This design was run with a modified .lib file in place of the original IHP SG13G2 PDK's. Gate delays, capacitances and power were changed (see the excerpt below), so these are not the results of the original IHP SG13G2. The PDK's .lef, .gds and wire RC files are unchanged.

`src/rtl/pwm_duty_decoder.sv`:
```
// -----------------------------------------------------------------------------
// pwm_duty_decoder
//
// Measures an incoming PWM waveform and reports its duty cycle in tenths
// (0..10), along with the raw period and high time in clock cycles.
//
// A measurement spans rising edge to rising edge. At each rising edge (while
// measuring) the period/high-time counters are snapshotted into a small
// sequential divider that computes floor(10*high/period), one quotient bit per
// clock. If the divider is still busy when the next rising edge arrives, that
// snapshot is dropped and the sticky overrun flag is raised.
//
// If the input shows no edge for TIMEOUT clocks the block declares the signal
// stuck. It reports 0% or 100% according to the static level and zeroes
// period/high_time. It pulses valid once, aborts any running division and
// re-arms. The next rising edge clears stuck.
//
// Parameters
//   CNT_W    width of the period and high-time counters (saturating)
//   TIMEOUT  clocks without any pwm_in edge before stuck is declared
//
// Ports
//   clk        in   single clock, all state on rising edge
//   rst_n      in   asynchronous assert, active-low reset
//   pwm_in     in   PWM input, asynchronous to clk
//   clr_ovr    in   synchronous clear of the overrun flag
//   duty       out  duty cycle in tenths, 0..10
//   period     out  last measured period in clocks (0 only while stuck)
//   high_time  out  last measured high time in clocks
//   valid      out  one-cycle pulse when duty/period/high_time update
//   busy       out  divider running
//   overrun    out  sticky: a measurement was dropped
//   stuck      out  pwm_in has been static for TIMEOUT clocks
// -----------------------------------------------------------------------------
module pwm_duty_decoder #(
    parameter int CNT_W   = 16,
    parameter int TIMEOUT = 1000
) (
    input  logic             clk,
    input  logic             rst_n,
    input  logic             pwm_in,
    input  logic             clr_ovr,
    output logic [3:0]       duty,
    output logic [CNT_W-1:0] period,
    output logic [CNT_W-1:0] high_time,
    output logic             valid,
    output logic             busy,
    output logic             overrun,
    output logic             stuck
);

    // The dividend is 10*high, which needs 4 more bits than the counters.
    localparam int DIV_W = CNT_W + 4;

    // The idle counter is sized from TIMEOUT alone. This lets a narrow
    // measurement counter coexist with a long stuck timeout.
    localparam int IDLE_W = (TIMEOUT < 2) ? 1 : $clog2(TIMEOUT + 1);

    localparam logic [CNT_W-1:0]  CNT_MAX    = '1;
    localparam logic [CNT_W-1:0]  CNT_ONE    = CNT_W'(1);
    localparam logic [IDLE_W-1:0] IDLE_LIMIT = IDLE_W'(TIMEOUT);
    localparam logic [IDLE_W-1:0] IDLE_ONE   = IDLE_W'(1);
    localparam logic [3:0]        DUTY_FULL  = 4'd10;

    typedef enum logic {
        ARMED = 1'b0,
        MEAS  = 1'b1
    } state_t;

    // -------------------------------------------------------------------------
    // Input synchronizer plus one history stage for edge detection
    // -------------------------------------------------------------------------
    logic s1_reg;
    logic s2_reg;
    logic s3_reg;

    always_ff @(posedge clk or negedge rst_n) begin
        if (!rst_n) begin
            s1_reg <= 1'b0;
            s2_reg <= 1'b0;
            s3_reg <= 1'b0;
        end else begin
            s1_reg <= pwm_in;
            s2_reg <= s1_reg;
            s3_reg <= s2_reg;
        end
    end

    logic rise;
    logic fall;

    assign rise = s2_reg & ~s3_reg;
    assign fall = ~s2_reg & s3_reg;

    // -------------------------------------------------------------------------
    // Idle (stuck) detection
    // -------------------------------------------------------------------------
    logic [IDLE_W-1:0] idle_reg;
    logic [IDLE_W-1:0] idle_next;
    logic              stuck_event;

    always_comb begin
        idle_next = idle_reg;
        if (rise || fall) begin
            idle_next = '0;
        end else if (idle_reg != IDLE_LIMIT) begin
            idle_next = idle_reg + IDLE_ONE;
        end
    end

    // Fires only on the edge where the counter first reaches the limit.
    // The counter then parks there, so the stuck report is not repeated
    // until an input edge restarts the count.
    assign stuck_event = (idle_next == IDLE_LIMIT) && (idle_reg != IDLE_LIMIT);

    always_ff @(posedge clk or negedge rst_n) begin
        if (!rst_n) begin
            idle_reg <= '0;
        end else begin
            idle_reg <= idle_next;
        end
    end

    // -------------------------------------------------------------------------
    // Measurement FSM: state register / next-state logic / output decode
    // -------------------------------------------------------------------------
    state_t state_reg;
    state_t state_next;

    logic cnt_load;   // reload both counters to 1 (a rising edge was seen)
    logic cnt_run;    // advance counters for one more clock of this period
    logic snap_req;   // a full period just completed; offer it to the divider

    always_ff @(posedge clk or negedge rst_n) begin
        if (!rst_n) begin
            state_reg <= ARMED;
        end else begin
            state_reg <= state_next;
        end
    end

    always_comb begin
        state_next = state_reg;
        if (stuck_event) begin
            state_next = ARMED;
        end else begin
            case (state_reg)
                ARMED:   if (rise) state_next = MEAS;
                MEAS:    state_next = MEAS;
                default: state_next = ARMED;
            endcase
        end
    end

    // The first rise after arming only starts the counters. There is no
    // complete period behind it yet, so it takes no snapshot.
    always_comb begin
        cnt_load = 1'b0;
        cnt_run  = 1'b0;
        snap_req = 1'b0;
        if (!stuck_event) begin
            case (state_reg)
                ARMED: begin
                    cnt_load = rise;
                end
                MEAS: begin
                    if (rise) begin
                        cnt_load = 1'b1;
                        snap_req = 1'b1;
                    end else begin
                        cnt_run = 1'b1;
                    end
                end
                default: begin
                    cnt_load = 1'b0;
                end
            endcase
        end
    end

    // -------------------------------------------------------------------------
    // Period / high-time counters (saturating)
    // -------------------------------------------------------------------------
    logic [CNT_W-1:0] period_cnt_reg;
    logic [CNT_W-1:0] period_cnt_next;
    logic [CNT_W-1:0] high_cnt_reg;
    logic [CNT_W-1:0] high_cnt_next;

    // Both counters start at 1 on the same edge and both saturate at the
    // same ceiling. Therefore high_cnt never exceeds period_cnt, and the
    // quotient can never exceed 10.
    always_comb begin
        period_cnt_next = period_cnt_reg;
        high_cnt_next   = high_cnt_reg;
        if (cnt_load) begin
            period_cnt_next = CNT_ONE;
            high_cnt_next   = CNT_ONE;
        end else if (cnt_run) begin
            if (period_cnt_reg != CNT_MAX) begin
                period_cnt_next = period_cnt_reg + CNT_ONE;
            end
            if (s2_reg && (high_cnt_reg != CNT_MAX)) begin
                high_cnt_next = high_cnt_reg + CNT_ONE;
            end
        end
    end

    always_ff @(posedge clk or negedge rst_n) begin
        if (!rst_n) begin
            period_cnt_reg <= '0;
            high_cnt_reg   <= '0;
        end else begin
            period_cnt_reg <= period_cnt_next;
            high_cnt_reg   <= high_cnt_next;
        end
    end

    // -------------------------------------------------------------------------
    // Divider: floor(10*high / period), restoring, 4 quotient bits MSB first
    // -------------------------------------------------------------------------
    logic [DIV_W-1:0] rem_reg;        // running remainder
    logic [CNT_W-1:0] div_reg;        // divisor (snapshotted period)
    logic [3:0]       quot_reg;       // quotient bits resolved so far
    logic [1:0]       step_reg;       // weight of the quotient bit being resolved
    logic             busy_reg;
    logic [CNT_W-1:0] snap_period_reg;
    logic [CNT_W-1:0] snap_high_reg;

    logic [DIV_W-1:0] times_ten;
    logic [DIV_W-1:0] div_shift;
    logic             trial_fits;
    logic [DIV_W-1:0] rem_step;
    logic [3:0]       quot_step;
    logic             snap_accept;
    logic             ovr_event;

    // 10*h = 8*h + 2*h. This avoids a generic multiplier.
    assign times_ten = (DIV_W'(high_cnt_reg) << 3) + (DIV_W'(high_cnt_reg) << 1);

    // Because high <= period, the dividend is below 16*period.
    // Four trial subtractions at weights 8,4,2,1 therefore cover the
    // entire quotient.
    always_comb begin
        div_shift            = DIV_W'(div_reg) << step_reg;
        trial_fits           = (rem_reg >= div_shift);
        rem_step             = trial_fits ? (rem_reg - div_shift) : rem_reg;
        quot_step            = quot_reg;
        quot_step[step_reg]  = trial_fits;
    end

    assign snap_accept = snap_req & ~busy_reg;
    assign ovr_event   = snap_req &  busy_reg;

    // -------------------------------------------------------------------------
    // Result registers
    // -------------------------------------------------------------------------
    logic [3:0]       duty_reg;
    logic [CNT_W-1:0] period_reg;
    logic [CNT_W-1:0] high_time_reg;
    logic             valid_reg;
    logic             stuck_reg;

    always_ff @(posedge clk or negedge rst_n) begin
        if (!rst_n) begin
            rem_reg         <= '0;
            div_reg         <= '0;
            quot_reg        <= '0;
            step_reg        <= '0;
            busy_reg        <= 1'b0;
            snap_period_reg <= '0;
            snap_high_reg   <= '0;
            duty_reg        <= '0;
            period_reg      <= '0;
            high_time_reg   <= '0;
            valid_reg       <= 1'b0;
            stuck_reg       <= 1'b0;
        end else if (stuck_event) begin
            // Stuck overrides everything. Any division in flight is
            // abandoned and must not deliver its result afterwards.
            busy_reg      <= 1'b0;
            valid_reg     <= 1'b1;
            stuck_reg     <= 1'b1;
            duty_reg      <= s2_reg ? DUTY_FULL : 4'd0;
            period_reg    <= '0;
            high_time_reg <= '0;
        end else begin
            valid_reg <= 1'b0;
            if (rise) begin
                stuck_reg <= 1'b0;
            end

            if (snap_accept) begin
                rem_reg         <= times_ten;
                div_reg         <= period_cnt_reg;
                snap_period_reg <= period_cnt_reg;
                snap_high_reg   <= high_cnt_reg;
                quot_reg        <= '0;
                step_reg        <= 2'd3;
                busy_reg        <= 1'b1;
            end else if (busy_reg) begin
                rem_reg  <= rem_step;
                quot_reg <= quot_step;
                step_reg <= step_reg - 2'd1;
                if (step_reg == 2'd0) begin
                    // The last bit has just resolved. Publish all three
                    // results together, so a consumer sampling on valid
                    // sees a consistent set.
                    busy_reg      <= 1'b0;
                    valid_reg     <= 1'b1;
                    duty_reg      <= quot_step;
                    period_reg    <= snap_period_reg;
                    high_time_reg <= snap_high_reg;
                end
            end
        end
    end

    // -------------------------------------------------------------------------
    // Sticky overrun: a dropped snapshot beats a clear in the same cycle
    // -------------------------------------------------------------------------
    logic overrun_reg;
    logic overrun_next;

    always_comb begin
        overrun_next = overrun_reg;
        if (ovr_event) begin
            overrun_next = 1'b1;
        end else if (clr_ovr) begin
            overrun_next = 1'b0;
        end
    end

    always_ff @(posedge clk or negedge rst_n) begin
        if (!rst_n) begin
            overrun_reg <= 1'b0;
        end else begin
            overrun_reg <= overrun_next;
        end
    end

    // -------------------------------------------------------------------------
    // Outputs
    // -------------------------------------------------------------------------
    assign duty      = duty_reg;
    assign period    = period_reg;
    assign high_time = high_time_reg;
    assign valid     = valid_reg;
    assign busy      = busy_reg;
    assign overrun   = overrun_reg;
    assign stuck     = stuck_reg;

endmodule

```
`config.mk`:
```
export PLATFORM = ihp-sg13g2
export DESIGN_NAME = pwm_duty_decoder
export DESIGN_NICKNAME = d
export VERILOG_FILES = /design/src/rtl/pwm_duty_decoder.sv
export SDC_FILE = /design/constraint.sdc
export NUM_CORES = 1
export LEC_CHECK = 0
export BUFFER_PORTS_ARGS = -buffer_cell sg13g2_buf_2
export CORE_ASPECT_RATIO = 1.1
export CORE_MARGIN = 25
export CORE_UTILIZATION = 55
export DETAILED_ROUTE_END_ITERATION = 16
export LIB_FILES = /design/modified/sg13g2_stdcell_typ_1p20V_25C.lib
export PLACE_DENSITY = 0.74
export SLEW_MARGIN = 20
export SYNTH_ARGS = -nofsm -noshare
export SYNTH_HDL_FRONTEND = slang
export SYNTH_SLANG_ARGS = --single-unit
```
`constraint.sdc`:
```
create_clock -name clk -period 6.3 [get_ports clk]
set_input_delay 1.89 -clock clk [delete_from_list [all_inputs] [get_ports clk]]
set_output_delay 1.89 -clock clk [all_outputs]
set_load 0.05 [all_outputs]
```
`ihp-sg13g2_excerpts/config.mk`:
```
# Excerpt of ihp-sg13g2/config.mk
# A value set with ?= is a default, which the design's own settings replace.
export DONT_USE_CELLS += \
sg13g2_lgcp_1 \
sg13g2_sighold \
sg13g2_slgcp_1 \
sg13g2_dfrbp_2
export CORE_MARGIN ?= 17.5
export PLACE_DENSITY ?= 0.65
export MIN_ROUTING_LAYER    ?= Metal2
export MAX_ROUTING_LAYER    ?= Metal5
```
`ihp-sg13g2_excerpts/tech.lef`:
```
# Excerpt of ihp-sg13g2/lef/sg13g2_tech.lef
LAYER Metal1
  TYPE ROUTING ;
  DIRECTION HORIZONTAL ;
  PITCH 0.42 ;
  WIDTH 0.16 ;
END Metal1
LAYER Metal2
  TYPE ROUTING ;
  DIRECTION VERTICAL ;
  PITCH 0.48 ;
  WIDTH 0.20 ;
END Metal2
LAYER Metal3
  TYPE ROUTING ;
  DIRECTION HORIZONTAL ;
  PITCH 0.42 ;
  WIDTH 0.20 ;
END Metal3
LAYER Metal4
  TYPE ROUTING ;
  DIRECTION VERTICAL ;
  PITCH 0.48 ;
  WIDTH 0.20 ;
END Metal4
LAYER Metal5
  TYPE ROUTING ;
  DIRECTION HORIZONTAL ;
  PITCH 0.42 ;
  WIDTH 0.20 ;
END Metal5
# Excerpt of ihp-sg13g2/lef/sg13g2_stdcell.lef
SITE CoreSite
  CLASS CORE ;
  SIZE 0.48 BY 3.78 ;
END CoreSite
```
`ihp-sg13g2_excerpts/setRC.tcl`:
```
# Excerpt of ihp-sg13g2/setRC.tcl
# Resistance in kohm and capacitance in pF, per um of wire. Final timing uses extracted values instead.
set_layer_rc -layer Metal2 -resistance 2.53519E-03 -capacitance 1.69121E-04
set_layer_rc -layer Metal3 -resistance 1.54329E-03 -capacitance 1.82832E-04
set_layer_rc -layer Metal4 -resistance 6.31424E-04 -capacitance 1.66454E-04
set_layer_rc -layer Metal5 -resistance 6.84051E-04 -capacitance 8.57431E-05
set_wire_rc -signal -resistance 2.07259E-03 -capacitance 1.73072E-04
set_wire_rc -clock -resistance 2.48603E-03 -capacitance 1.44812E-04
```
`ihp-sg13g2_excerpts/modified/cells.lib`:
```
/* modified .lib (not the original values) */
/* An excerpt, not the whole library; the values are the modified ones that the flow read. Cells:
   for some kinds of gate, the type with the most total area after synthesis (run 1). Some cells of
   the worst setup path after synthesis (run 1) are included. Some of that path's arcs have their
   delay table, with only the index points near the path's slews and loads. The other tables are
   samples, cut to their first index points. Other cells, attributes and tables are omitted. */
/* /design/modified/sg13g2_stdcell_typ_1p20V_25C.lib (modified) */
library (sg13g2_stdcell_typ_1p20V_25C) {
  delay_model : table_lookup;
  capacitive_load_unit (1,pf);
  leakage_power_unit : "1pW";
  time_unit : "1ns";
  voltage_unit : "1V";
  nom_voltage : 1.2;
  power_lut_template (POWER_7x7ds1) {
    variable_1 : input_transition_time;
    variable_2 : total_output_net_capacitance;
  }
  lu_table_template (TIMING_DELAY_7x7ds1) {
    variable_1 : input_net_transition;
    variable_2 : total_output_net_capacitance;
  }
  power_lut_template (passive_POWER_7x1ds1) {
    variable_1 : input_transition_time;
  }
  cell (sg13g2_a21oi_1) {
    area : 9.072;
    cell_leakage_power : 199.19;
    pin (Y) {
      direction : "output";
      function : "!((A1*A2)+B1)";
      max_capacitance : 0.3;
      timing () {
        related_pin : "A1";
        timing_sense : negative_unate;
        timing_type : combinational;
        cell_rise (TIMING_DELAY_7x7ds1) {
          index_1 ("0.0186, 0.0966");
          index_2 ("0.001, 0.0234, 0.039");
          values ( \
            "0.0652052, 0.248397, 0.373543", \
            "0.10098, 0.293515, 0.41925" \
          );
        }
      }
    }
    pin (A1) {
      direction : "input";
      capacitance : 0.00268239;
      rise_capacitance : 0.00265747;
      fall_capacitance : 0.00270731;
    }
    pin (A2) {
      direction : "input";
      capacitance : 0.00271405;
      rise_capacitance : 0.00275528;
      fall_capacitance : 0.00267281;
    }
    pin (B1) {
      direction : "input";
      capacitance : 0.00256168;
      rise_capacitance : 0.00262443;
      fall_capacitance : 0.00249893;
    }
  }
  cell (sg13g2_and2_1) {
    area : 9.072;
    cell_leakage_power : 154.123;
    pin (X) {
      direction : "output";
      function : "(A*B)";
      max_capacitance : 0.3;
      timing () {
        related_pin : "A";
        timing_sense : positive_unate;
        timing_type : combinational;
        cell_rise (TIMING_DELAY_7x7ds1) {
          index_1 ("0.0186, 0.0966, 0.174");
          index_2 ("0.001, 0.0234, 0.039");
          values ( \
            "0.0510491, 0.104013, 0.137664", \
            "0.0758351, 0.129549, 0.163141", \
            "0.0921005, 0.14645, 0.180217" \
          );
        }
      }
    }
    pin (A) {
      direction : "input";
      capacitance : 0.00183064;
      rise_capacitance : 0.00183195;
      fall_capacitance : 0.00182933;
    }
    pin (B) {
      direction : "input";
      capacitance : 0.00182601;
      rise_capacitance : 0.00186444;
      fall_capacitance : 0.00178757;
    }
  }
  cell (sg13g2_buf_1) {
    area : 7.2576;
    cell_leakage_power : 105.904;
    pin (X) {
      direction : "output";
      function : "A";
      max_capacitance : 0.3;
      timing () {
        related_pin : "A";
        timing_sense : positive_unate;
        timing_type : combinational;
        cell_rise (TIMING_DELAY_7x7ds1) {
          index_1 ("0.0186, 0.0966");
          index_2 ("0.001, 0.0234");
          values ( \
            "0.0472159, 0.109549", \
            "0.0788256, 0.141767" \
          );
        }
      }
    }
    pin (A) {
      direction : "input";
      capacitance : 0.00165227;
      rise_capacitance : 0.00167369;
      fall_capacitance : 0.00163086;
    }
  }
  cell (sg13g2_dfrbpq_1) {
    area : 48.9888;
    cell_leakage_power : 581.988;
    pin (Q) {
      direction : "output";
      function : "IQ";
      max_capacitance : 0.3;
      timing () {
        related_pin : "CLK";
        timing_sense : non_unate;
        timing_type : rising_edge;
        cell_rise (TIMING_DELAY_7x7ds1) {
          index_1 ("0.0186, 0.0966");
          index_2 ("0.0234, 0.039, 0.0648");
          values ( \
            "0.243712, 0.291359, 0.370416", \
            "0.285672, 0.333447, 0.412111" \
          );
        }
      }
    }
    pin (CLK) {
      direction : "input";
      capacitance : 0.00224344;
      rise_capacitance : 0.00240517;
      fall_capacitance : 0.00205475;
      internal_power () {
        rise_power (passive_POWER_7x1ds1) {
          index_1 ("0.0186, 0.0966");
          values ( \
            "0.00618621, 0.00596988" \
          );
        }
      }
    }
    pin (D) {
      direction : "input";
      capacitance : 0.00114989;
      rise_capacitance : 0.00114172;
      fall_capacitance : 0.00115807;
    }
    pin (RESET_B) {
      direction : "input";
      capacitance : 0.00412019;
      rise_capacitance : 0.00412824;
      fall_capacitance : 0.00411349;
    }
    ff (IQ,IQN) {
      clear : "RESET_B'";
      clocked_on : "CLK";
      next_state : "D";
    }
  }
  cell (sg13g2_inv_1) {
    area : 5.4432;
    cell_leakage_power : 87.5744;
    pin (Y) {
      direction : "output";
      function : "!(A)";
      max_capacitance : 0.3;
      timing () {
        related_pin : "A";
        timing_sense : negative_unate;
        timing_type : combinational;
        cell_rise (TIMING_DELAY_7x7ds1) {
          index_1 ("0.0186, 0.0966, 0.174");
          index_2 ("0.001, 0.0234, 0.039");
          values ( \
            "0.0271454, 0.112064, 0.169141", \
            "0.0525801, 0.16814, 0.227491", \
            "0.0652863, 0.21256, 0.278833" \
          );
        }
      }
    }
    pin (A) {
      direction : "input";
      capacitance : 0.00192119;
      rise_capacitance : 0.00195586;
      fall_capacitance : 0.00188653;
    }
  }
  cell (sg13g2_mux2_1) {
    area : 18.144;
    cell_leakage_power : 349.801;
    pin (X) {
      direction : "output";
      function : "(!S*A0)+(S*A1)";
      max_capacitance : 0.3;
      timing () {
        related_pin : "A0";
        timing_sense : positive_unate;
        timing_type : combinational;
        cell_rise (TIMING_DELAY_7x7ds1) {
          index_1 ("0.0186, 0.0966, 0.174");
          index_2 ("0.001, 0.0234, 0.039");
          values ( \
            "0.0730967, 0.138437, 0.179507", \
            "0.105955, 0.171603, 0.212762", \
            "0.128315, 0.194789, 0.236081" \
          );
        }
      }
    }
    pin (A0) {
      direction : "input";
      capacitance : 0.00258591;
      rise_capacitance : 0.0026254;
      fall_capacitance : 0.00254641;
    }
    pin (A1) {
      direction : "input";
      capacitance : 0.00268269;
      rise_capacitance : 0.00272202;
      fall_capacitance : 0.00264336;
    }
    pin (S) {
      direction : "input";
      capacitance : 0.00469679;
      rise_capacitance : 0.00473983;
      fall_capacitance : 0.00465375;
    }
  }
  cell (sg13g2_nand2_1) {
    area : 7.2576;
    cell_leakage_power : 145.43;
    pin (Y) {
      direction : "output";
      function : "!(A*B)";
      max_capacitance : 0.3;
      timing () {
        related_pin : "A";
        timing_sense : negative_unate;
        timing_type : combinational;
        cell_rise (TIMING_DELAY_7x7ds1) {
          index_1 ("0.0186, 0.0966");
          index_2 ("0.001, 0.0234");
          values ( \
            "0.0206734, 0.0790429", \
            "0.0397721, 0.117857" \
          );
        }
      }
      internal_power () {
        related_pin : "B";
        rise_power (POWER_7x7ds1) {
          index_1 ("0.0186, 0.0966, 0.174");
          index_2 ("0.001, 0.0234");
          values ( \
            "0.00107416, 0.00115541", \
            "0.000990158, 0.00108045", \
            "0.00105422, 0.00104649" \
          );
        }
      }
    }
    pin (A) {
      direction : "input";
      capacitance : 0.00282821;
      rise_capacitance : 0.00286909;
      fall_capacitance : 0.00278734;
    }
    pin (B) {
      direction : "input";
      capacitance : 0.00291856;
      rise_capacitance : 0.00303411;
      fall_capacitance : 0.002803;
    }
  }
  cell (sg13g2_nor2_1) {
    area : 7.2576;
    cell_leakage_power : 72.9727;
    pin (Y) {
      direction : "output";
      function : "!(A+B)";
      max_capacitance : 0.3;
      timing () {
        related_pin : "A";
        timing_sense : negative_unate;
        timing_type : combinational;
        cell_rise (TIMING_DELAY_7x7ds1) {
          index_1 ("0.0186, 0.0966, 0.174");
          index_2 ("0.001, 0.0234, 0.039");
          values ( \
            "0.0335583, 0.138334, 0.210157", \
            "0.0524885, 0.163232, 0.235297", \
            "0.0627744, 0.184957, 0.257941" \
          );
        }
      }
    }
    pin (A) {
      direction : "input";
      capacitance : 0.00261498;
      rise_capacitance : 0.00259047;
      fall_capacitance : 0.00263949;
    }
    pin (B) {
      direction : "input";
      capacitance : 0.00251039;
      rise_capacitance : 0.00257378;
      fall_capacitance : 0.00244699;
    }
  }
  cell (sg13g2_o21ai_1) {
    area : 9.072;
    cell_leakage_power : 151.968;
    pin (Y) {
      direction : "output";
      function : "!((A1+A2)*B1)";
      max_capacitance : 0.3;
      timing () {
        related_pin : "A1";
        timing_sense : negative_unate;
        timing_type : combinational;
        cell_rise (TIMING_DELAY_7x7ds1) {
          index_1 ("0.0186, 0.0966, 0.174");
          index_2 ("0.001, 0.0234");
          values ( \
            "0.0574837, 0.192319", \
            "0.0819995, 0.220188", \
            "0.0979402, 0.244038" \
          );
        }
      }
      internal_power () {
        related_pin : "B1";
        rise_power (POWER_7x7ds1) {
          index_1 ("0.0186, 0.0966");
          index_2 ("0.001, 0.0234, 0.039");
          values ( \
            "0.00134639, 0.00175468, 0.00174862", \
            "0.00122446, 0.00156704, 0.00159802" \
          );
        }
      }
    }
    pin (A1) {
      direction : "input";
      capacitance : 0.00236009;
      rise_capacitance : 0.00242493;
      fall_capacitance : 0.00229524;
    }
    pin (A2) {
      direction : "input";
      capacitance : 0.00233842;
      rise_capacitance : 0.00246928;
      fall_capacitance : 0.00220756;
    }
    pin (B1) {
      direction : "input";
      capacitance : 0.00224674;
      rise_capacitance : 0.00230973;
      fall_capacitance : 0.00218375;
    }
  }
  cell (sg13g2_or3_1) {
    area : 12.7008;
    cell_leakage_power : 107.292;
    pin (X) {
      direction : "output";
      function : "(A+B+C)";
      max_capacitance : 0.3;
      timing () {
        related_pin : "A";
        timing_sense : positive_unate;
        timing_type : combinational;
        cell_rise (TIMING_DELAY_7x7ds1) {
          index_1 ("0.0186, 0.0966");
          index_2 ("0.001, 0.0234");
          values ( \
            "0.0742399, 0.152027", \
            "0.121258, 0.199499" \
          );
        }
      }
    }
    pin (A) {
      direction : "input";
      capacitance : 0.00225698;
      rise_capacitance : 0.00226618;
      fall_capacitance : 0.00224778;
    }
    pin (B) {
      direction : "input";
      capacitance : 0.00219904;
      rise_capacitance : 0.00223101;
      fall_capacitance : 0.00216707;
    }
    pin (C) {
      direction : "input";
      capacitance : 0.00209068;
      rise_capacitance : 0.00217447;
      fall_capacitance : 0.0020069;
    }
  }
  cell (sg13g2_xnor2_1) {
    area : 14.5152;
    cell_leakage_power : 229.825;
    pin (Y) {
      direction : "output";
      function : "!(A^B)";
      max_capacitance : 0.3;
      timing () {
        related_pin : "A";
        timing_sense : non_unate;
        timing_type : combinational;
        cell_rise (TIMING_DELAY_7x7ds1) {
          index_1 ("0.0186, 0.0966, 0.174");
          index_2 ("0.001, 0.0234");
          values ( \
            "0.0478686, 0.164045", \
            "0.0721053, 0.192353", \
            "0.0871615, 0.216803" \
          );
        }
      }
    }
    pin (A) {
      direction : "input";
      capacitance : 0.0047223;
      rise_capacitance : 0.00475018;
      fall_capacitance : 0.00469442;
    }
    pin (B) {
      direction : "input";
      capacitance : 0.00427418;
      rise_capacitance : 0.00429207;
      fall_capacitance : 0.00425629;
    }
  }
}
```
# results with the modified .lib
## After elaboration in Yosys (flattened, before gate mapping)

Index checks and enable logic that the tools add are counted.

- Bits in registers: 144
- Output and inout bits: 40
- Logic and storage cells: 116

- Shift operators: 1
- $lt $le $gt $ge: 3
- Add/sub/neg operators: 6
- Eq/ne operators: 5
- Multiplexer cells: 53
- Reduce and logical (&&, ||, !) cells: 20
- Bitwise logic cells: 9

Operators with widths:

| operator | number |
|---|---|
| 16-bit two-way mux | 14 |
| 20-bit two-way mux | 3 |
| 16-bit by 1-bit adder with 16-bit output (second input constant) | 2 |
| 16-bit != test (second input constant) | 2 |
| 4-bit two-way mux | 7 |
| 1-bit two-way mux | 21 |
| 19-bit by 17-bit adder with 20-bit output | 1 |
| 20-bit greater-or-equal comparator | 1 |
| 10-bit two-way mux | 2 |
| 16-bit by 2-bit left shift with 20-bit output | 1 |
| 20-bit subtractor | 1 |
| 2-bit nonzero test | 9 |
| 10-bit by 1-bit adder with 10-bit output (second input constant) | 1 |
| 10-bit equality test (second input constant) | 1 |
| 10-bit != test (second input constant) | 1 |
| 2-bit AND reduction | 4 |
| 3-bit AND reduction | 2 |
| 1-bit NOT | 5 |
| 1-bit AND | 4 |
| 4-bit bitwise mux | 1 |
| 2-bit two-way mux | 2 |
| 1-bit case mux with 2 select lines | 2 |
| 1-bit logical AND | 3 |
| 2-bit by 3-bit less-than comparator with 1-bit output (second input constant) | 1 |
| 6 further kinds | 6 |

## Longest topological paths before layout

Gate-level depths: netlist (run 1).

- Depth after elaboration: 10
- Depth in mapped cells: 17
- Mapped depth without buffers: 12

## Least setup slack after synthesis (run 1)

OpenSTA, ideal clock, no wires.

- Path kind: reg-to-output
- Start point: reg duty_reg[0] (netlist: duty[0])
- End point: out duty[0]
- Path buffers: 0
- Slack: 4.086 ns
- Data arrival time: 0.324 ns
- Stages on the path, launching flop included: 1
- Cells stage by stage: dfrbpq_1

RTL lines:

| item | line | text |
|---|---|---|
| start, declared | 257 | `logic [3:0] duty_reg;` |
| start signal, assigned | 283 | `duty_reg <= s2_reg ? DUTY_FULL : 4'd0;` |
| start signal, assigned | 310 | `duty_reg <= quot_step;` |
| end, declared | 43 | `output logic [3:0] duty,` |

No word-level cell between the ends.

## Worst setup path after layout (run 1)

- Start point: reg step_reg[0]
- End point: reg rem_reg[9]

- Longest elaborated chain between the ends: 5
- Elaborated cells on any way between the ends: 8

RTL lines:

| item | line | text |
|---|---|---|
| start, declared | 224 | `logic [1:0] step_reg;` |
| start signal, assigned | 303 | `step_reg <= step_reg - 2'd1;` |
| 16-bit by 2-bit left shift with 20-bit output * | 244 | `div_shift = DIV_W'(div_reg) << step_reg;` |
| 20-bit subtractor | 246 | `rem_step = trial_fits ? (rem_reg - div_shift) : rem_reg;` |
| 20-bit two-way mux | 246 |  |
| 20-bit two-way mux | 300 | `end else if (busy_reg) begin` |
| 20-bit two-way mux | 292 | `if (snap_accept) begin` |
| end signal, assigned | 293 | `rem_reg <= times_ten;` |
| end signal, assigned | 301 | `rem_reg <= rem_step;` |
| end, declared | 221 | `logic [DIV_W-1:0] rem_reg;` |

Mark *: on every way between the ends. The rest lies on a longest branch, timed or not. The select of a mux whose other input is x is not followed.
A chain may end at the register's enable or synchronous reset.

## The excerpt's cells in the synthesized netlist (run 1)

Cells by type:

| library cell | number | area (um2) |
|---|---|---|
| dfrbpq_1 | 143 | 7,005.4 |
| nand2_1 | 158 | 1,146.7 |
| o21ai_1 | 91 | 825.6 |
| a21oi_1 | 84 | 762.0 |
| xnor2_1 | 48 | 696.7 |
| nor2_1 | 87 | 631.4 |
| mux2_1 | 34 | 616.9 |
| buf_1 | 84 | 609.6 |
| inv_1 | 41 | 223.2 |
| and2_1 | 12 | 108.9 |
| or3_1 | 7 | 88.9 |
| other types (26) | 301 | 3,869.1 |
| total | 1,090 | 16,584.4 |

## Slew, load and delay along the worst setup path after synthesis (run 1)

OpenSTA, ideal clock, no wires.

- Path kind: reg-to-output
- Launch clock arrival: 0.0000 ns

Arcs:

| library cell | timing arc | edges | slew at the input (ns) | fanout | output load (pF) | cell delay (ns) | arrival at the output (ns) |
|---|---|---|---|---|---|---|---|
| dfrbpq_1 | CLK->Q | rise->rise | 0.0000 | 2 | 0.0529 | 0.3239 | 0.3239 |

- Data arrival time: 0.3239 ns
- Required time: 4.4100 ns
- Slack: 4.0861 ns

# results with the modified .lib
==> flow_summary.ini, run 1 <==
[worst_hold_path]
hp-class = reg -> reg
hold_depth = 0

[final_layout]
area.growth.synth_to_final_pct = 8.84
diodes = 0
nFillCells = 1520
largest_register_ffs = 20
fin_util = 0.615
drive_above_1_share = 0.0994
nets = 1158

[timing]
tightest_slew_ns = 0.549
relSlewSlack = 0.781
finalCriticalPeriod_ns = 3.15
period_share = 0.500
finalSetupViolations = 0
hold_violations = 0
setup_tns_ns = 0
drv_fanout = 1
fin_worst_skew_ns = 0.00406
rsz0062_at_grt = no
max_freq_mhz = 317
drv_slew = 0

[grt]
grt_overflow = 0
grt_pass1_wl_um = 47400
antenna_found_initial = 0
grt_use_total = 0.0797
grt_max_degree = 17
grt_pass1_vias = 7441

[yosys]
synth-xor-area-share = 0.0665
synth_ff_type = dfrbpq_1
yosys.area_share.simple = 0.215
synthDominantCellAreaShare = 0.422
yosysMostFrequentCell = nand2_1
synth_compound_area_frac = 0.141
synth_comb_area_leader = simple AND/OR/NAND/NOR gates
synth_area_leaders = dfrbpq_1 42%, nand2_1 6.9%, o21ai_1 5.0%, a21oi_1 4.6%, xnor2_1 4.2%
synth_seq_area_share = 0.422
netlist_area_um2 = 16600
synth_warnings = 1
syn_avg_cell_area_um2 = 15.2
synth_mux_area_frac = 0.0602
synth_nets = 1094
syn_inst = 1090
ys_types = 37
yosys-top-cells-count = 158 x nand2_1, 143 x dfrbpq_1, 91 x o21ai_1
synth_top_area_cell = dfrbpq_1
synth-seq-cells = 143

[clocking]
htreeDepth = 5
cts.sinks = 143
cts_buffers = 49
clk_pin_slew_ns = 0.02
worstSkewPairLatency_ns = 0.31
cts_resized = 0
root_buffer = buf_8
cts_hold_buf = 0
cts_setup_buffers = 0
cts_tree = done
clockBufferDepth = 3

[power_and_ir_drop]
powerDensity_nw_per_um2 = 131
peakVddDrop_mv = 3.74
cellLeakagePower_nw = 1270

[floorplanning]
die_h_um = 232
taps = 0
ios = 44
core_um2 = 29300
rows = 47
die_area_um2 = 50000
initial_core_util = 0.565
die_w_um = 216

[place]
port_buffers = 43
dpl.hpwl_um = 22500
gp_congestion = 0.471

[run_status]
violations = max-fanout violations
status = complete, but fails checks

[worst_setup_path]
r2r_start = step_reg[0]$_DFFE_PN0P_
critPathLaunch = step_reg[0]$_DFFE_PN0P_
endpoint_kind = flop
critPathKind = reg -> reg
rrSetupSlack_ns = 3.15
r2r_cells = 15
crit_path_max_fanout = 8
critPathLaunchType = flop
arrival_ns = 3.30
r2r_end = rem_reg[9]$_DFFE_PN0P_
crit_path_end = rem_reg[9]$_DFFE_PN0P_
worstPathRequired_ns = 6.45

[drt]
drt_iter0_drc = 431
drc_errors = 0
dr.pass1.iters = 5
wl_um = 29700
route.vias.total = 7602
ant_nets = 0
vias_per_cell = 6.51
wl_per_cell_um = 25.5

[run]
drv_cap = 0
==> per-layer routing <==
| metal | GRT usage | wire, um |
|---|---|---|
| Metal5 | 0 | 0 |
| Metal3 | 0.119 | 12300 |
| Metal4 | 0.00104 | 1210 |
| Metal2 | 0.207 | 16200 |
==> logic make-up (layout without fill, tap and decap cells) <==
group	count (synthesis)	after routing
buffers and inverters	167	244
DFF	143	143
muxes	44	44
AOI/OAI and AO/OA	236	236
xor gates and xnor gates	76	76
and+or+nand+nor	424	424
==> critical path, stage by stage, from the launching register on <==
cell and delay [ns]:
dfrbpq_1 0.27, buf_1 0.16, buf_1 0.22, mux4_1 0.29, buf_1 0.13, and2_1 0.08, or4_1 0.22, or3_1 0.25
nand4_1 0.07, nand4_1 0.18, a21o_1 0.24, nor3_1 0.31, buf_1 0.23, buf_1 0.18, o21ai_1 0.06, a22oi_1 0.10
==> stage by stage <==
stage	total power, mW	setup WS [ns]	cell area [um2]	instances	hold WS [ns]
2_1_floorplan	1.49	4.09	16600	1090	0.201
3_3_place_gp	1.65	3.27	16300	1103	0.203
4_1_cts	2.35	3.17	18100	1167	0.210
3_5_place_dp	1.67	3.23	16300	1103	0.203
6_report	2.36	3.15	18100	1167	0.210
5_1_grt	2.51	2.93	18100	1167	0.212
==> worst min path at each step <==
stage	from	end	slack, ns
2_1_floorplan	s1_reg$_DFF_PN0_	s2_reg$_DFF_PN0_	0.20
3_3_place_gp	s1_reg$_DFF_PN0_	s2_reg$_DFF_PN0_	0.20
3_5_place_dp	s1_reg$_DFF_PN0_	s2_reg$_DFF_PN0_	0.20
4_1_cts	s1_reg$_DFF_PN0_	s2_reg$_DFF_PN0_	0.21
5_1_grt	s1_reg$_DFF_PN0_	s2_reg$_DFF_PN0_	0.21
6_report	s1_reg$_DFF_PN0_	s2_reg$_DFF_PN0_	0.21
==> area by class of cell <==
cell class / count / area, um2 / share of cell area
Multi-Input combinational cell: 780 / 8010 / 0.444
Inverter: 43 / 238 / 0.0132
Clock buffer: 64 / 1720 / 0.0954
Sequential cell: 143 / 7010 / 0.388
Timing Repair Buffer: 137 / 1070 / 0.0594
==> layout by cell type, fill, tap and decap left out, types with 33 or more instances in the layout <==
master	instances
o21ai_1	91
nand3_1	38
mux2_1	34
buf_8	33
nand2_1	158
xnor2_1	48
a21oi_1	84
inv_1	41
nor2_1	87
buf_1	94
dfrbpq_1	143
buf_2	43
==> power breakdown <==
group          switching, mW  internal [mW]  total, mW
Sequential             0.101          0.818      0.919
Clock                  0.280          0.400      0.681
Combinational          0.509          0.247      0.756
Total                  0.889           1.47       2.36
(Power assumes the default switching activity.)
==> inputs of run 2 (changes only) <==
--- a/config.mk
+++ b/config.mk
@@ -5,13 +5,14 @@
 export SDC_FILE = /design/constraint.sdc
 export NUM_CORES = 1
 export LEC_CHECK = 0
+export ABC_AREA = 1
 export BUFFER_PORTS_ARGS = -buffer_cell sg13g2_buf_2
 export CORE_ASPECT_RATIO = 1.1
 export CORE_MARGIN = 25
 export CORE_UTILIZATION = 55
 export DETAILED_ROUTE_END_ITERATION = 16
 export LIB_FILES = /design/modified/sg13g2_stdcell_typ_1p20V_25C.lib
-export PLACE_DENSITY = 0.74
+export PLACE_DENSITY = 0.78
 export SLEW_MARGIN = 20
 export SYNTH_ARGS = -nofsm -noshare
 export SYNTH_HDL_FRONTEND = slang
==> constraint.sdc (replaced) <==
create_clock -name clk -period 2.65 [get_ports clk]
set_input_delay 0.795 -clock clk [delete_from_list [all_inputs] [get_ports clk]]
set_output_delay 0.795 -clock clk [all_outputs]
set_load 0.05 [all_outputs]
# results with the modified .lib
==> run 2 against run 1 <==
Net effect: the flow still finishes with violations (max-fanout violations); setup slack worse by 2.7 ns; count of clock-buffer cells in the layout up 1; largest cell class is now flip-flops and latches; synthesized area is 12% lower; core utilization up 3.3 points; hold slack better by 0.0032 ns; critical path depth up 16; register-to-register slack worse by 2.7 ns; critical endpoint unchanged; fmax grew 40%; sequential power increased by 140%; combinational power grew to 2.6 times the previous value; design area shrank 7.3%; first-iteration DRC count decreased by 23%.
==> flow_summary.ini, run 2 <==
[run_status]
status = complete, but fails checks
violations = max-fanout violations

[timing]
drv_slew = 0
finalSetupViolations = 0
tightest_slew_ns = 0.289
max_freq_mhz = 445
period_share = 0.847
finalCriticalPeriod_ns = 2.25
rsz0062_at_grt = no
hold_violations = 0
setup_tns_ns = 0
fin_hold_ws_ns = 0.213
relSlewSlack = 0.885
drv_fanout = 1
fin_worst_skew_ns = 0.00493
postLayoutSetupSlackWorst_ns = 0.405

[final_layout]
diodes = 0
area.growth.synth_to_final_pct = 14.3
nets = 1151
nFillCells = 1302
drive_above_1_share = 0.155
largest_register_ffs = 20
multiInputGateArea_um2 = 6140
mostFrequentLayoutCells = 170 x o21ai_1, 145 x inv_1, 144 x dfrbpq_1
design_area_um2 = 16700
final_cells = 1161
fin_util = 0.649
final_common_cell = o21ai_1
ff_latch_area_um2 = 7050

[worst_setup_path]
cpPeakStageDelay_ns = 0.25
arrival_ns = 2.41
crit_path_max_fanout = 8
endpoint_kind = flop
crit_top_cell = nor2b_2
cp_slowest_cell = dfrbpq_1
critPathKind = reg -> reg
critPathLaunchType = flop
worstPathRequired_ns = 2.81

[drt]
vias_per_cell = 5.94
wl_um = 26500
drc_errors = 0
dr.pass1.iters = 4
route.vias.total = 6893
wl_per_cell_um = 22.8
ant_nets = 0
drt_iter0_drc = 333

[power_and_ir_drop]
power.total_mw = 5.74
powerDensity_nw_per_um2 = 343
peakVddDrop_mv = 3.62
cellLeakagePower_nw = 1020

[place]
gp_congestion = 0.516
port_buffers = 43
place_ws_ns = 0.440
placed_cells = 1096
dpl.hpwl_um = 20100
place_area_um2 = 15000

[yosys]
yosysMostFrequentCell = o21ai_1
netlist_area_um2 = 14600
synth_top_area_cell = dfrbpq_1
synth_nets = 1035
ys_types = 38
synth-seq-cells = 144
synthDominantCellAreaShare = 0.482
syn_inst = 1031
synth_seq_area_share = 0.482
yosys-top-cells-count = 170 x o21ai_1, 145 x inv_1, 144 x dfrbpq_1
synth_ff_type = dfrbpq_1
syn_avg_cell_area_um2 = 14.2
synth_area_leaders = dfrbpq_1 48%, o21ai_1 11%, nor2_1 6.7%, nand2_1 6.2%, inv_1 5.4%
synth_warnings = 1

[clocking]
worstSkewPairLatency_ns = 0.31
cts_tree = done
cts_hold_buf = 0
clockBufferDepth = 3
cts_setup_buffers = 0
cts_resized = 0
htreeDepth = 5
root_buffer = buf_8
cts.sinks = 144
clk_pin_slew_ns = 0.02
cts_buffers = 49

[run]
drv_cap = 0

[grt]
grt_use_total = 0.0796
antenna_found_initial = 0
grt_overflow = 0
grt_max_degree = 17
grt_pass1_wl_um = 42900
grt_pass1_vias = 6835

[floorplanning]
taps = 0
die_w_um = 206
die_area_um2 = 45400
initial_core_util = 0.568
core_um2 = 25800
ios = 44
rows = 44
die_h_um = 221

[worst_hold_path]
hp-class = reg -> reg
-- run 2: worst max-delay path, delay by kind of cell, from the launching register on --
family | cells | cell delay (ns)
buffers and inverters | 2 | 0.34
AO/OA/AOI/OAI | 1 | 0.04
AND/OR/NAND/NOR | 28 | 1.47
flip-flops | 1 | 0.25
-- run 2: power by group --
| part | internal, mW | switching [mW] | total, mW |
|---|---|---|---|
| logic | 0.602 | 1.37 | 1.97 |
| clock network | 0.958 | 0.654 | 1.61 |
| registers | 1.99 | 0.176 | 2.16 |
-- run 2: final timing paths --
| kind | start | endpoint | slack (ns) | depth (start not counted) |
|---|---|---|---|---|
| min in group asynchronous | rst_n | rem_reg[16]$_DFFE_PN0P_ | 0.71 | 1 |
| hold reg to reg | s1_reg$_DFF_PN0_ | s2_reg$_DFF_PN0_ | 0.21 | 0 |
| setup / recovery | step_reg[1]$_DFFE_PN0P_ | rem_reg[9]$_DFFE_PN0P_ | 0.40 | 31 |
| setup reg to reg | step_reg[1]$_DFFE_PN0P_ | rem_reg[9]$_DFFE_PN0P_ | 0.40 | 31 |
| max in group asynchronous | rst_n | high_time[3]$_DFFE_PN0P_ | 1.25 | 4 |
| hold / removal | s1_reg$_DFF_PN0_ | s2_reg$_DFF_PN0_ | 0.21 | 0 |
-- run 2: cells by family after synthesis --
logic type	share of synthesized area
compound gates	0.126
flops	0.482
simple gates	0.266
xor+xnor	0.0258
mux	0.00248
buf+inv	0.0984
-- run 2: layout make-up --
cell class                      count  share of cell area
Sequential cell                   144               0.422
Inverter                          156              0.0524
Timing Repair Buffer              115              0.0548
Multi-Input combinational cell    681               0.367
Clock buffer                       65               0.104
-- run 2: routing by layer --
metal	track usage	wire length [um]
Metal2	0.204	14000
Metal3	0.123	11300
Metal4	0.000585	1130
Metal5	0	19
==> inputs of run 3 (changes only) <==
--- a/config.mk
+++ b/config.mk
@@ -5,14 +5,14 @@
 export SDC_FILE = /design/constraint.sdc
 export NUM_CORES = 1
 export LEC_CHECK = 0
-export ABC_AREA = 1
+export ABC_AREA = 0
 export BUFFER_PORTS_ARGS = -buffer_cell sg13g2_buf_2
 export CORE_ASPECT_RATIO = 1.1
 export CORE_MARGIN = 25
 export CORE_UTILIZATION = 55
 export DETAILED_ROUTE_END_ITERATION = 16
 export LIB_FILES = /design/modified/sg13g2_stdcell_typ_1p20V_25C.lib
-export PLACE_DENSITY = 0.78
+export PLACE_DENSITY = 0.74
 export SLEW_MARGIN = 20
 export SYNTH_ARGS = -nofsm -noshare
 export SYNTH_HDL_FRONTEND = slang
==> constraint.sdc (replaced) <==
create_clock -name clk -period 2.25 [get_ports clk]
set_input_delay 0.675 -clock clk [delete_from_list [all_inputs] [get_ports clk]]
set_output_delay 0.675 -clock clk [all_outputs]
set_load 0.05 [all_outputs]
# results with the modified .lib
==> run 3 against run 2 <==
Net effect: the flow still finishes with violations (max-fanout violations); clock power rose by 20%; global-route usage up 0.77 points; core utilization grew 0.38 points; critical path depth fell by 17; sequential power up 18%.
==> flow_summary.ini, run 3 (same netlist as run 1, synthesis figures left out) <==
[run_status]
status = complete, but fails checks
violations = max-fanout violations

[worst_setup_path]
crit_cells = 14
endpoint_kind = flop
cp_slowest_cell = a221oi_1
arrival_ns = 2.40
cpPeakStageDelay_ns = 0.23
rrSetupSlack_ns = 0.006
crit_path_max_fanout = 7
critPathKind = reg -> reg
worstPathRequired_ns = 2.41
critPathLaunchType = flop
worst-path-buf-inv = 2
crit_family = compound AO/OA/AOI/OAI gates
cp_cell_sequence = buf_8 -> mux2_2 -> a221oi_1 -> a21o_1 -> and3_1 -> o21ai_1 -> buf_1 -> and4_1 -> or3_1 -> a221oi_1 -> nor3_1 -> xnor2_1 -> a21o_1 -> a22oi_1
r2r_cells = 14

[power_and_ir_drop]
power_frac_clock = 0.279
intPower_mw = 4.25
sw_frac_of_total = 0.386
p_switching_mw = 2.67
sequentialPowerShare = 0.369
pwr-share-comb = 0.352
peakVddDrop_mv = 6.00
powerDensity_nw_per_um2 = 361
cellLeakagePower_nw = 1180

[drt]
drt_iter0_drc = 468
dr.pass1.iters = 4
wl_um = 32700
drc_errors = 0
ant_nets = 0
wl_per_cell_um = 25.4
vias_per_cell = 6.43
route.vias.total = 8288

[floorplanning]
core_um2 = 29300
taps = 0
die_h_um = 232
die_w_um = 216
rows = 47
initial_core_util = 0.565
die_area_um2 = 50000
ios = 44

[timing]
drv_slew = 0
finalSetupViolations = 0
drv_fanout = 1
tightest_slew_ns = 0.335
relSlewSlack = 0.866
period_share = 0.997
hold_violations = 0
postLayoutSetupSlackWorst_ns = 0.00589
finalCriticalPeriod_ns = 2.24
max_freq_mhz = 446
fin_worst_skew_ns = 0.0132
setup_tns_ns = 0
rsz0062_at_grt = yes

[grt]
grt_overflow = 0
grt_pass1_vias = 8081
antenna_found_initial = 0
grtUsagemetal4 = 0.00573
grt_most_used_layer = Metal2
grt_pass1_wl_um = 51900
use_metal2 = 0.227
grt_use_total = 0.0872
grt_max_degree = 17
grt_use_metal3 = 0.127

[clocking]
worstSkewPairLatency_ns = 0.32
cts_buffers = 49
clockBufferDepth = 3
htreeDepth = 5
clk_pin_slew_ns = 0.02
cts_hold_buf = 0
cts_tree = done
cts.sinks = 143
root_buffer = buf_8

[final_layout]
diodes = 0
final_cells = 1288
mostFrequentLayoutCells = 188 x buf_1, 157 x nand2_1, 140 x dfrbpq_1
largest_register_ffs = 20
area.growth.synth_to_final_pct = 15.4
final_common_cell = buf_1
nets = 1279
drive_above_1_share = 0.127

[place]
place_ws_ns = -0.0923
port_buffers = 43
placed_cells = 1196
gp_congestion = 0.483
dpl.hpwl_um = 24500

[run]
drv_cap = 0

[worst_hold_path]
hold_depth = 0
hp-class = reg -> reg
==> run 3: cell count changes in the layout (fill, tap and decap cells not counted), sizes merged, moves of 29 or more <==
cell | before | now
buf | 180 | 322
inv | 156 | 43
o21ai | 170 | 91
a21oi | 17 | 87
nor2 | 157 | 88
mux2 | 2 | 34
nor3 | 52 | 23
==> run 3: power groups by stage <==
stage / Clock [mW] / Combinational, mW / Sequential (mW)
global placement: 0 / 2.20 / 2.55
detailed placement: 0 / 2.25 / 2.55
finish: 1.93 / 2.43 / 2.55
global route: 2.06 / 2.72 / 2.60
CTS: 1.94 / 2.31 / 2.55
floorplan: 0 / 1.60 / 2.58
==> run 3: layout make-up <==
class                           count  area (um2)
Clock buffer                       64        1720
Sequential cell                   143        7010
Timing Repair Buffer              258        2080
Multi-Input combinational cell    780        8090
Inverter                           43         241
Fill cell                        1444       10200
==> run 3: worst register-to-register path, stage delays in order, from the launching register on <==
cell      delay [ns]
dfrbpq_2        0.22
buf_8           0.08
mux2_2          0.20
a221oi_1        0.21
a21o_1          0.16
and3_1          0.09
o21ai_1         0.10
buf_1           0.09
and4_1          0.06
or3_1           0.18
a221oi_1        0.23
nor3_1          0.08
xnor2_1         0.10
a21o_1          0.18
a22oi_1         0.09
==> run 3: worst paths after layout <==
check,start,end
setup / recovery,step_reg[1]$_DFFE_PN0P_,rem_reg[15]$_DFFE_PN0P_
hold / removal,s1_reg$_DFF_PN0_,s2_reg$_DFF_PN0_
setup reg to reg,step_reg[1]$_DFFE_PN0P_,rem_reg[15]$_DFFE_PN0P_
hold reg to reg,s1_reg$_DFF_PN0_,s2_reg$_DFF_PN0_
max in group asynchronous,rst_n,rem_reg[9]$_DFFE_PN0P_
min in group asynchronous,rst_n,s1_reg$_DFF_PN0_
==> run 3: metal layers <==
layer   vias up  wire length (um)
Metal1     4190                 -
Metal2     3802             17600
Metal3      288             13100
Metal4        8              1970
Metal5        -                14
==> run 3: timing repair <==
item                       in CTS  in global routing
pin swaps                       6                 28
setup buffers                   5                 23
gates cloned                    0                  0
setup endpoints to repair      17                 23
gates resized for setup        11                 30
==> run 3: per-stage QoR <==
| step | util | hold WS (ns) | cell area, um2 | power (mW) |
|---|---|---|---|---|
| finish | 0.653 | 0.214 | 19100 | 6.92 |
| global placement | 0.581 | 0.204 | 17000 | 4.75 |
| CTS | 0.642 | 0.215 | 18800 | 6.80 |
| floorplan | - | 0.201 | 16600 | 4.18 |
| global route | 0.653 | 0.217 | 19100 | 7.38 |
| detailed placement | 0.581 | 0.207 | 17000 | 4.81 |
